**src/rtl/matrix_operand_loader.sv**
```systemverilog
// matrix_operand_loader
//
// Collects a 32-element row-major stream into two 4x4 operand matrices
// (elements 0-15 -> matrix_1, elements 16-31 -> matrix_2). It then presents the
// pair to a downstream MAC stage with a valid/ready handshake.
//
// Ports:
//   clock_i        rising-edge clock
//   reset_i        synchronous active-high reset
//   clear_i        synchronous frame abort (drops any frame in progress or pending)
//   in_valid_i     stream element valid
//   in_ready_o     loader can accept an element
//   in_data_i      stream element
//   in_last_i      marks element 31 of a frame
//   out_valid_o    both operand matrices complete and stable
//   out_ready_i    downstream consumes the operand pair
//   matrix_1_o     operand A, [row][col]
//   matrix_2_o     operand B, [row][col]
//   mac_enable_o   one-cycle accumulate strobe (handoff)
//   pair_count_o   number of operand pairs handed off (wraps at 16 bits)
//   err_o          sticky framing error
//
// Build option:
//   MATRIX_LOADER_FRAME_CHECK_EN  compiles in the in_last framing check. Without
//                                 it, in_last is ignored and err_o is tied to 0.

module matrix_operand_loader #(
    parameter int unsigned DATA_WIDTH = 8
) (
    input  logic                               clock_i,
    input  logic                               reset_i,
    input  logic                               clear_i,
    input  logic                               in_valid_i,
    output logic                               in_ready_o,
    input  logic [DATA_WIDTH-1:0]              in_data_i,
    input  logic                               in_last_i,
    output logic                               out_valid_o,
    input  logic                               out_ready_i,
    output logic [0:3][0:3][DATA_WIDTH-1:0]    matrix_1_o,
    output logic [0:3][0:3][DATA_WIDTH-1:0]    matrix_2_o,
    output logic                               mac_enable_o,
    output logic [15:0]                        pair_count_o,
    output logic                               err_o
);

    typedef enum logic [1:0] {
        StLoadA,
        StLoadB,
        StPresent
    } state_e;

    state_e                            state_q;
    logic [3:0]                        idx_q;
    logic [0:3][0:3][DATA_WIDTH-1:0]   mat1_q;
    logic [0:3][0:3][DATA_WIDTH-1:0]   mat2_q;
    logic [15:0]                       pair_count_q;
    logic                              err_q;

    logic loading;
    logic beat;
    logic last_elem;
    logic frame_err;

    always_comb begin
        loading      = (state_q == StLoadA) || (state_q == StLoadB);
        // Reset and clear both block acceptance and presentation in the same cycle,
        // so neither a beat nor a handoff can slip through alongside them.
        in_ready_o   = loading && !clear_i && !reset_i;
        beat         = in_valid_i && in_ready_o;
        out_valid_o  = (state_q == StPresent) && !clear_i && !reset_i;
        mac_enable_o = out_valid_o && out_ready_i;
        last_elem    = (state_q == StLoadB) && (idx_q == 4'd15);
`ifdef MATRIX_LOADER_FRAME_CHECK_EN
        frame_err    = beat && (in_last_i != last_elem);
`else
        frame_err    = 1'b0;
`endif
    end

`ifndef MATRIX_LOADER_FRAME_CHECK_EN
    logic unused_in_last;
    assign unused_in_last = in_last_i;
`endif

    always_ff @(posedge clock_i) begin
        if (reset_i) begin
            state_q      <= StLoadA;
            idx_q        <= 4'd0;
            mat1_q       <= '0;
            mat2_q       <= '0;
            pair_count_q <= 16'd0;
            err_q        <= 1'b0;
        end else if (clear_i) begin
            // Matrices and pair_count are deliberately left untouched.
            state_q <= StLoadA;
            idx_q   <= 4'd0;
            err_q   <= 1'b0;
        end else begin
            case (state_q)
                StLoadA: begin
                    if (beat) begin
                        mat1_q[idx_q[3:2]][idx_q[1:0]] <= in_data_i;
                        if (frame_err) begin
                            state_q <= StLoadA;
                            idx_q   <= 4'd0;
                            err_q   <= 1'b1;
                        end else begin
                            // idx wraps 15 -> 0 on the move to matrix_2.
                            idx_q <= idx_q + 4'd1;
                            if (idx_q == 4'd15) begin
                                state_q <= StLoadB;
                            end
                        end
                    end
                end
                StLoadB: begin
                    if (beat) begin
                        mat2_q[idx_q[3:2]][idx_q[1:0]] <= in_data_i;
                        if (frame_err) begin
                            state_q <= StLoadA;
                            idx_q   <= 4'd0;
                            err_q   <= 1'b1;
                        end else begin
                            idx_q <= idx_q + 4'd1;
                            if (last_elem) begin
                                state_q <= StPresent;
                            end
                        end
                    end
                end
                StPresent: begin
                    if (mac_enable_o) begin
                        pair_count_q <= pair_count_q + 16'd1;
                        state_q      <= StLoadA;
                        idx_q        <= 4'd0;
                    end
                end
                default: begin
                    state_q <= StLoadA;
                    idx_q   <= 4'd0;
                end
            endcase
        end
    end

    assign matrix_1_o   = mat1_q;
    assign matrix_2_o   = mat2_q;
    assign pair_count_o = pair_count_q;

`ifdef MATRIX_LOADER_FRAME_CHECK_EN
    assign err_o = err_q;
`else
    logic unused_err;
    assign unused_err = err_q;
    assign err_o      = 1'b0;
`endif

endmodule
```
**config.mk**
```make
export PLATFORM = asap7
export DESIGN_NAME = matrix_operand_loader
export DESIGN_NICKNAME = d
export VERILOG_FILES = /design/src/rtl/matrix_operand_loader.sv
export SDC_FILE = /design/constraint.sdc
export NUM_CORES = 1
export LEC_CHECK = 0
export BUFFER_PORTS_ARGS = -buffer_cell BUFx3_ASAP7_75t_R
export CAP_MARGIN = 20
export CORE_ASPECT_RATIO = 0.5
export CORE_MARGIN = 1
export CORE_UTILIZATION = 50
export CORNER = TC
export CTS_CLUSTER_DIAMETER = 5
export CTS_CLUSTER_SIZE = 20
export DETAILED_ROUTE_END_ITERATION = 8
export GPL_TIMING_DRIVEN = 1
export PLACE_DENSITY = 0.82
export SETUP_SLACK_MARGIN = 2.0
export SKIP_LAST_GASP = 1
export SYNTH_ARGS = -nofsm -noshare
export SYNTH_HDL_FRONTEND = slang
export SYNTH_SLANG_ARGS = --single-unit
```
**constraint.sdc**
```tcl
# times in ps, capacitances in fF
create_clock -name clock_i -period 280 [get_ports clock_i]
set_clock_uncertainty 20 [all_clocks]
set_input_delay 56 -clock clock_i [delete_from_list [all_inputs] [get_ports clock_i]]
set_output_delay 56 -clock clock_i [all_outputs]
set_load 1 [all_outputs]
```
==> flow_summary_export.csv, run 1 <==
group,metric,value,unit
setup_path,timing.critical_path.fanout_max,4,
setup_path,setup.reg_to_reg.worst_slack,-17,ps
timing,report.final.hold_viol_count,0,
setup_path,r2r-end,"matrix_1_o[48]",
floorplan,floorplan.die.height,14.9,um
logic_synthesis,post_synth_num_cell_types,27,
floorplan,floorplan.core_area,326,um^2
global_route,first_global_vias,11700,
timing,fin_crit_sh,1.10,
logic_synthesis,synth_area_leaders,"DFFHQNx1 49%, AOI221x1 16%, INVx1 10%, AO221x1 9.8%, BUFx2 3.0%",
timing,maximum_clock_frequency,3.26,GHz
logic_synthesis,netlist_area,166,um^2
routing,drtIter0Drc,391,
floorplan,io_pins,290,
clock_network,tritoncts_clock_tree,"built",
cells_and_area,layout.nets,1551,
setup_path,timing.critical_path.arrival,231,ps
routing,antenna_violating_nets_post_route,0,
clock_network,clkLatencyLatePin,89,ps
placement,gp_routability_congestion,0.595,
clock_network,numClockSinks,278,
cells_and_area,antenna_cells_inserted,0,
floorplan,start_util,0.509,
placement,hpwlAfterDp,3180,um
pwr,power_density,10900,mW/mm^2
pwr,static-leakage-power,226,nW
timing,finalCriticalPeriod,307,ps
timing,final_max_slew_violation_count,86,
setup_path,crit_type,"flip-flop to primary output",
routing,post-route-drc-count,0,
worst_hold_path,worstHoldPathType,"input pin to flip-flop",
logic_synthesis,synth_nets,1202,
run,drv.max_cap_violation_count,0,
timing,grt_setup_unrepaired,"yes",
pwr,vdd_ir_drop_max,5.24,mV
clock_network,cts_inserted_buffers,20,
setup_path,critical_path.reg2reg.startpoint,"state_q[1]",
run_status,failed_checks,"slew limit, setup timing",
setup_path,endpoint_kind,"primary output",
timing,slew_headroom,-0.352,
logic_synthesis,netlist.area_leader.share,0.489,
setup_path,rr_worst_depth,7,
routing,wl_per_cell,2.59,um
routing,postRouteWirelength,4310,um
placement,portBuffers,287,
logic_synthesis,synth.largest_area_cell,"DFFHQNx1",
global_route,grt_start_max_net_pins,142,
timing,timing.setup.tns,-2096,ps
clock_network,cts_max_path_buffers,3,
timing,final.setup.worst_slack,-26.6,ps
placement,post-place-cells,1595,
global_route,total_global_routing_track_utilization,0.120,
logic_synthesis,number_of_warning_messages_in_the_yosys_log,1,
routing,drtPass1Iterations,4,
worst_hold_path,hp-start,"in_data_i[7]",
cells_and_area,most_common_library_cell_in_the_layout_ignoring_fill_and_taps,"INVx1",
routing,vias,12900,
logic_synthesis,sequential_element_share_of_the_synthesized_area,0.489,
run_status,outcome,"finished with violations",
worst_hold_path,holdPathStages,3,
floorplan,die-area,413,um^2
floorplan,die_width,27.8,um
cells_and_area,final_layout_size_suffix_gt1_frac,0.348,
logic_synthesis,synth-seq-cells,278,
worst_hold_path,hold-path-endpoint,"matrix_1_o[7]",
routing,routed_via_density,7.73,
cells_and_area,layout.cells.most_common_list,"392 x INVx1, 360 x BUFx3, 278 x DFFHQNx1, 128 x AOI221x1, 112 x AO221x1",
clock_network,cts-htree-levels,1,
clock_network,clk_root_buffer_cell,"BUFx8",
global_route,grt_pass1_wl,6360,um
setup_path,required,204,ps
logic_synthesis,synthesis.instances,1188,
clock_network,path_clk_slew,15,ps
global_route,global_route.overflow_total,0,
setup_path,critPathLaunchType,"flip-flop",
timing,worstMarginPinSlew,433,ps
cells_and_area,stdcell_count,1666,
timing,setup_viol,213,
cells_and_area,area_delta_synth_final,28.3,%
floorplan,row_count,47,
logic_synthesis,synthesized_area_per_cell,0.140,um^2
## cells in the mapped netlist
master,n
TIELOx1,1
AND2x2,18
NOR2x1,34
XNOR2x1,4
AND3x1,14
BUFx3,9
NAND2x1,57
INVx1,394
AND4x1,8
OR4x1,5
BUFx6f,2
OAI21x1,5
AOI221x1,128
DFFHQNx1,278
OA21x2,2
NAND2x2,1
OA211x2,17
OR3x1,10
AO22x1,3
OR2x2,3
OR5x1,3
AO21x1,4
NOR2x2,2
AND2x4,1
AO221x1,112
XNOR2x2,4
BUFx2,69
## kinds of logic after synthesis
group	Yosys count	synth area share
compound gates	271	0.277
xor+xnor	8	0.00808
buf+inv	474	0.141
flops	278	0.489
other cells	1	0.000264
simple gates	156	0.0853
## worst max-delay path by stage
stage	start	end	slack, ps	depth (start not counted)
2_1_floorplan	pair_count_o[4]	pair_count_o[15]	-10	5
4_1_cts	state_q[0]	mac_enable_o	-28	5
5_1_grt	state_q[0]	mac_enable_o	-34	5
6_report	state_q[0]	mac_enable_o	-27	5
3_5_place_dp	clear_i	pair_count_o[11]	-33	7
3_3_place_gp	clear_i	pair_count_o[11]	-31	7
## power by group
group	internal, mW	total (mW)	switching, mW
Clock	0.603	1.06	0.452
Combinational	0.0223	0.0751	0.0526
Sequential	1.18	1.18	0.00128
## layout make-up
class | instances | area [um^2]
Fill cell | 1435 | 113
Sequential cell | 278 | 81.1
Multi-Input combinational cell | 435 | 64.5
Timing Repair Buffer | 407 | 37.4
Inverter | 394 | 17.3
Clock buffer | 27 | 7.77
Tap cell | 118 | 3.44
Clock inverter | 6 | 1.33
Tie cell | 1 | 0.0437
## through the flow
step	hold slack (ps)	util	power (mW)	area, um^2	worst slack [ps]
floorplan	32.6	-	1.27	167	-9.61
global placement	37.7	0.607	1.29	198	-31.3
detailed placement	38.0	0.607	1.29	198	-33.0
CTS	4.83	0.646	2.31	211	-28.4
global route	3.57	0.652	2.35	213	-34.3
finish	5.65	0.652	2.31	213	-26.6
## metal layers
metal	global-route usage	wire length, um	up-vias
M5	0.0373	231	4
M1	-	-	4618
M6	0	0	2
M3	0.257	2190	1062
M4	0.0302	497	310
M7	0.00205	8	-
M2	0.255	1380	6889
## state kept, by name (all words and copies together), names as in the netlist
register,flops
idx_q,4
state_q,2
pair_count_o,16
matrix_2_o,128
matrix_1_o,128
## worst max-delay path, stage by stage, from the launching register on
cell      delay [ps]
DFFHQNx1          53
BUFx3             24
AND3x4            28
NAND2x1           11
INVx1              9
BUFx3             18
## timing repair
item	CTS	global route
hold buffers	11	0
gates resized for setup	32	23
setup buffers	12	10
cloned	0	5
endpoints found under the setup margin	205	255
hold endpoints to repair	17	0
pin swaps	26	49
Power figures use the tool's default switching activity.
==> inputs of run 2 (changes only) <==
--- a/config.mk
+++ b/config.mk
@@ -7,15 +7,17 @@
 export LEC_CHECK = 0
 export BUFFER_PORTS_ARGS = -buffer_cell BUFx3_ASAP7_75t_R
 export CAP_MARGIN = 20
+export CELL_PAD_IN_SITES_DETAIL_PLACEMENT = 0
+export CELL_PAD_IN_SITES_GLOBAL_PLACEMENT = 1
 export CORE_ASPECT_RATIO = 0.5
 export CORE_MARGIN = 1
-export CORE_UTILIZATION = 50
+export CORE_UTILIZATION = 39
 export CORNER = TC
 export CTS_CLUSTER_DIAMETER = 5
 export CTS_CLUSTER_SIZE = 20
 export DETAILED_ROUTE_END_ITERATION = 8
 export GPL_TIMING_DRIVEN = 1
-export PLACE_DENSITY = 0.82
+export PLACE_DENSITY = 0.75
 export SETUP_SLACK_MARGIN = 2.0
 export SKIP_LAST_GASP = 1
 export SYNTH_ARGS = -nofsm -noshare
==> run 2 against run 1 <==
  * The run still ends with slew limit, setup timing unresolved
  * Setup slack got worse by 9.6 ps
  * Non-clock buffer count increased by 33
  * Global-route usage decreased by 1.8 points
  * Via count decreased by 0.39%
  * Critical path depth unchanged
  * Fmax decreased by 3.0%
  * Critical endpoint unchanged
  * Cell area increased by 3.8%
  * Die area increased by 25%
  * Core utilization decreased by 12 points
==> flow_summary_export.csv, run 2 (synthesis gave the netlist of run 1 again) <==
group,metric,value,unit
run_status,outcome,"finished with violations",
run_status,failed_checks,"slew limit, setup timing",
pwr,vdd_ir_drop_max,7.55,mV
clock_network,cts-htree-levels,1,
placement,detailed_place.area,200,um^2
cells_and_area,cell_area_after_layout,221,um^2
clock_network,numClockSinks,278,
routing,postRouteWirelength,4480,um
timing,report.final.hold_viol_count,0,
pwr,switching_power,659,uW
cells_and_area,layout.cells.most_common_list,"383 x INVx1, 375 x BUFx3, 278 x DFFHQNx1, 128 x AOI221x1, 112 x AO221x1",
pwr,clock_share_of_power,0.528,
setup_path,timing.critical_path.arrival,240,ps
pwr,power_density,12100,mW/mm^2
clock_network,cts_max_path_buffers,3,
setup_path,required,204,ps
pwr,power,2.68,mW
global_route,global_route.overflow_total,0,
timing,worstMarginPinSlew,330,ps
placement,hpwlAfterDp,3300,um
timing,final_max_slew_violation_count,24,
clock_network,cts_inserted_buffers,28,
timing,grt_setup_unrepaired,"yes",
global_route,grt_start_max_net_pins,114,
timing,whs,6.86,ps
pwr,switching_share,0.246,
placement,portBuffers,287,
setup_path,critical_path.reg2reg.startpoint,"state_q[1]",
setup_path,rr_worst_depth,7,
worst_hold_path,worstHoldPathType,"input pin to flip-flop",
floorplan,floorplan.core_area,417,um^2
worst_hold_path,hp-start,"clear_i",
timing,finalCriticalPeriod,316,ps
clock_network,tritoncts_clock_tree,"built",
clock_network,clk_root_buffer_cell,"BUFx8",
cells_and_area,area_delta_synth_final,33.1,%
floorplan,io_pins,290,
placement,detailedPlace.worstSlack,-36.3,ps
routing,m4WireLength,425,um
setup_path,critPathLaunchType,"flip-flop",
floorplan,floorplan.die.height,16.6,um
global_route,total_global_routing_track_utilization,0.101,
clock_network,clkLatencyLatePin,98,ps
routing,antenna_violating_nets_post_route,0,
cells_and_area,most_common_library_cell_in_the_layout_ignoring_fill_and_taps,"INVx1",
pwr,pwr-share-comb,0.030,
pwr,internal_power,2.02,mW
floorplan,die-area,517,um^2
clock_network,path_clk_slew,14,ps
setup_path,r2r-end,"matrix_2_o[87]",
timing,fin_crit_sh,1.13,
cells_and_area,fillCellCount,2047,
placement,gp_routability_congestion,0.574,
setup_path,timing.critical_path.fanout_max,4,
floorplan,row_count,53,
cells_and_area,final_layout_size_suffix_gt1_frac,0.369,
timing,final.setup.worst_slack,-36.2,ps
worst_hold_path,holdPathStages,5,
floorplan,die_width,31.2,um
global_route,grt_pass1_wl,6650,um
routing,drtPass1Iterations,4,
timing,setup_viol,259,
setup_path,crit_type,"flip-flop to primary output",
routing,routedLengthm2,1560,um
worst_hold_path,hold-path-endpoint,"state_q[1]",
cells_and_area,utilization,0.530,
routing,drtIter0Drc,461,
routing,routed_length_on_m3,2280,um
timing,slew_headroom,-0.0324,
routing,routed_via_density,7.41,
timing,maximum_clock_frequency,3.16,GHz
routing,wl_per_cell,2.59,um
pwr,power.sequential.fraction,0.443,
run,drv.max_cap_violation_count,0,
setup_path,setup.reg_to_reg.worst_slack,-22,ps
global_route,first_global_vias,11800,
pwr,static-leakage-power,238,nW
floorplan,start_util,0.398,
cells_and_area,antenna_cells_inserted,0,
routing,vias,12800,
setup_path,endpoint_kind,"primary output",
cells_and_area,layout.nets,1592,
routing,post-route-drc-count,0,
-- run 2: layout make-up --
type,instances,area (um^2),share of cell area
flip-flops and latches,278,81.1,0.367
multi-input cells,435,63.8,0.289
repair buffers,440,40.4,0.183
inverters,394,17.4,0.0788
clock buffers,32,9.81,0.0444
clock inverters,20,4.45,0.0201
well taps,133,3.88,0.0176
tie cells,1,0.0437,0.000198
-- run 2: worst max-delay path by stage --
stage / from / to / cells past startpoint
finish: state_q[0] / mac_enable_o / 5
global route: state_q[0] / mac_enable_o / 5
CTS: state_q[0] / mac_enable_o / 5
detailed placement: clear_i / pair_count_o[9] / 7
global placement: clear_i / pair_count_o[9] / 7
floorplan: pair_count_o[4] / pair_count_o[15] / 5
-- run 2: critical path, cell delays in order (launching register included) --
cell,delay (ps)
DFFHQNx1,53
BUFx3,24
AND3x4,28
NAND2x1,11
INVx1,9
BUFx3,17
-- run 2: per-layer routing --
| metal | part of all wire | up-vias | track usage |
|---|---|---|---|
| M7 | 0 | - | 0 |
| M6 | 0 | 0 | 0 |
| M5 | 0.049 | 0 | 0.0278 |
| M4 | 0.095 | 303 | 0.0230 |
| M3 | 0.51 | 979 | 0.216 |
| M2 | 0.35 | 6840 | 0.224 |
| M1 | - | 4713 | - |
-- run 2: repair_timing --
item | in CTS | in global routing
endpoints found under the setup margin | 254 | 282
pin swaps | 71 | 15
hold buffers | 22 | 3
setup buffers | 21 | 10
gates resized for setup | 45 | 12
gates cloned | 2 | 1
hold endpoints to repair | 23 | 4
-- run 2: stage by stage --
stage / instances / TNS, ps
finish: 1733 / -3230
global route: 1733 / -5433
CTS: 1719 / -2128
detailed placement: 1624 / -4454
global placement: 1624 / -3720
floorplan: 1188 / -57.3
-- run 2: power by group through the flow --
stage	clock network [mW]	logic [mW]	registers, mW
2_1_floorplan	0	0.0495	1.22
3_3_place_gp	0	0.0693	1.22
3_5_place_dp	0	0.0699	1.22
4_1_cts	1.42	0.0785	1.19
5_1_grt	1.46	0.0831	1.18
6_report	1.41	0.0796	1.19
==> inputs of run 3 (changes only) <==
--- a/config.mk
+++ b/config.mk
@@ -11,15 +11,16 @@
 export CELL_PAD_IN_SITES_GLOBAL_PLACEMENT = 1
 export CORE_ASPECT_RATIO = 0.5
 export CORE_MARGIN = 1
-export CORE_UTILIZATION = 39
+export CORE_UTILIZATION = 43
 export CORNER = TC
 export CTS_CLUSTER_DIAMETER = 5
 export CTS_CLUSTER_SIZE = 20
 export DETAILED_ROUTE_END_ITERATION = 8
 export GPL_TIMING_DRIVEN = 1
-export PLACE_DENSITY = 0.75
+export PLACE_DENSITY = 0.78
 export SETUP_SLACK_MARGIN = 2.0
 export SKIP_LAST_GASP = 1
+export SLEW_MARGIN = 25
 export SYNTH_ARGS = -nofsm -noshare
 export SYNTH_HDL_FRONTEND = slang
 export SYNTH_SLANG_ARGS = --single-unit
==> constraint.sdc (replaced) <==
# times in ps, capacitances in fF
create_clock -name clock_i -period 360 [get_ports clock_i]
set_clock_uncertainty 20 [all_clocks]
set_input_delay 72 -clock clock_i [delete_from_list [all_inputs] [get_ports clock_i]]
set_output_delay 72 -clock clock_i [all_outputs]
set_load 1 [all_outputs]
==> run 3 against run 2 <==
  * The run now ends clean
  * Cell area down 7.2%
  * Cell count fell by 7.0%
  * Non-clock buffer count fell by 108
  * Via count shrank 5.2%
  * Critical path depth is the same
  * Core utilization rose by 0.68 points
  * Combinational power shrank 32%
  * Sequential share of layout area up 2.9 points
  * Sequential power is 23% lower
  * Clock-buffer cell count fell by 3
  * Critical endpoint unchanged
  * Largest power group is now sequential cells
  * Highest routed layer unchanged
==> flow_summary_export.csv, run 3 (synthesis gave the netlist of run 1 again) <==
group,metric,value,unit
timing,slew_headroom,0.586,
setup_path,endpoint_kind,"primary output",
routing,antenna_violating_nets_post_route,0,
pwr,clock_share_of_power,0.485,
setup_path,crit_type,"flip-flop to primary output",
global_route,grt_pass1_wl,6270,um
setup_path,required,268,ps
floorplan,die_width,29.8,um
clock_network,numClockSinks,278,
timing,timing.setup.tns,0,ps
clock_network,clkLatencyLatePin,93,ps
timing,setup_viol,0,
floorplan,floorplan.die.height,15.9,um
timing,fin_crit_sh,0.953,
global_route,global_route.overflow_total,0,
timing,maximum_clock_frequency,2.92,GHz
placement,gp_routability_congestion,0.585,
cells_and_area,final_layout_size_suffix_gt1_frac,0.287,
cells_and_area,antenna_cells_inserted,0,
setup_path,cell_chain_of_the_critical_path,"BUFx3 > AND3x2 > NAND2x1 > INVx1 > BUFx3",
timing,grt_setup_unrepaired,"no",
pwr,static-leakage-power,207,nW
clock_network,tritoncts_clock_tree,"built",
timing,whs,4.35,ps
floorplan,start_util,0.435,
setup_path,worst_path_most_repeated_cell,"BUFx3",
global_route,first_global_vias,11300,
clock_network,cts_max_path_buffers,3,
clock_network,clk_root_buffer_cell,"BUFx8",
floorplan,die-area,473,um^2
floorplan,floorplan.core_area,381,um^2
timing,final_max_slew_violation_count,0,
cells_and_area,layout.nets,1480,
timing,final.setup.worst_slack,17.0,ps
worst_hold_path,worstHoldPathType,"input pin to flip-flop",
run,drv.max_cap_violation_count,0,
routing,routed_via_density,7.55,
setup_path,critPathMaxStageDelay,54,ps
placement,hpwlAfterDp,3140,um
setup_path,timing.critical_path.arrival,251,ps
floorplan,row_count,51,
run_status,outcome,"finished clean",
clock_network,path_clk_slew,14,ps
timing,finalCriticalPeriod,343,ps
timing,report.final.hold_viol_count,0,
floorplan,io_pins,290,
global_route,grt_start_max_net_pins,123,
clock_network,cts_inserted_buffers,24,
pwr,power.sequential.fraction,0.486,
setup_path,crit_path_max_delay_cell_type,"DFFHQNx1",
setup_path,critical-path-top-delay-family,"buffers and inverters",
setup_path,timing.critical_path.fanout_max,9,
global_route,total_global_routing_track_utilization,0.105,
pwr,vdd_ir_drop_max,3.93,mV
routing,post-route-drc-count,0,
routing,wl_per_cell,2.65,um
placement,portBuffers,287,
pwr,pwr-share-comb,0.029,
clock_network,cts-htree-levels,1,
routing,drtIter0Drc,416,
pwr,power_density,9260,mW/mm^2
setup_path,critPathLaunchType,"flip-flop",
cells_and_area,area_delta_synth_final,23.5,%
routing,drtPass1Iterations,5,
pwr,switching_share,0.234,
pwr,internal_power,1.45,mW
cells_and_area,layout.cells.most_common_list,"394 x INVx1, 317 x BUFx3, 277 x DFFHQNx1, 128 x AOI221x1, 112 x AO221x1",
timing,worstMarginPinSlew,132,ps
cells_and_area,most_common_library_cell_in_the_layout_ignoring_fill_and_taps,"INVx1",
routing,postRouteWirelength,4270,um
routing,vias,12200,
setup_path,worstPathBufferInverterCount,3,
pwr,switching_power,445,uW
placement,detailedPlace.worstSlack,17.3,ps
[run 3: cell count changes in the layout (fill, tap and decap cells not counted), sizes merged]
| cell | delta |
|---|---|
| BUF | -111 |
| CKINVDC | -3 |
| INV | -3 |
[run 3: final cells by class]
| class | count | area (um^2) |
|---|---|---|
| inverter | 394 | 17.2 |
| tap | 128 | 3.73 |
| fill | 1962 | 177 |
| clock buffer | 29 | 8.33 |
| multi-input combinational | 435 | 61.5 |
| sequential | 278 | 81.1 |
| timing repair buffer | 332 | 30.1 |
| tie | 1 | 0.0437 |
| clock inverter | 14 | 2.84 |
[run 3: final timing paths]
check,startpoint,end,slack [ps],cells past startpoint
worst min register to register,matrix_2_o[90],matrix_2_o[90],38,1
worst max-delay path,state_q[0],mac_enable_o,17,5
worst min-delay path,in_data_i[1],matrix_1_o[1],4,2
worst max register to register,state_q[1],matrix_1_o[63],18,6
[run 3: repair_timing]
| item | CTS | global route |
|---|---|---|
| resized for setup | 1 | 1 |
| setup buffers | 1 | 0 |
| endpoints found under the hold margin | 1 | 5 |
| endpoints found under the setup margin | 1 | 1 |
| hold buffers | 2 | 3 |
| pin swaps | 0 | 0 |
[run 3: worst reg2reg max path, stage by stage (launching register included)]
cell,delay (ps)
DFFHQNx2,57
BUFx3,27
AND2x2,32
AND2x2,31
AND4x1,70
NAND2x1,56
AOI221x1,27
[run 3: power by group through the flow]
stage               logic, mW  registers [mW]  clock network (mW)
global route           0.0566           0.920               0.956
detailed placement     0.0499           0.951                   0
finish                 0.0541           0.922               0.921
floorplan              0.0377           0.950                   0
global placement       0.0494           0.951                   0
CTS                    0.0504           0.924               0.924
[run 3: through the flow]
stage	power (mW)	area [um^2]	util	instances
after floorplan	0.988	166	-	1188
after global placement	1.00	192	0.504	1560
after detailed placement	1.00	192	0.504	1560
after CTS	1.90	204	0.534	1606
after global routing	1.93	205	0.537	1611
final	1.90	205	0.537	1611
[run 3: layer usage]
metal  track usage  wire (um)
M2           0.224       1500
M3           0.225       2110
M4          0.0296        403
M5          0.0316        251
M6               0          0
M7               0          0
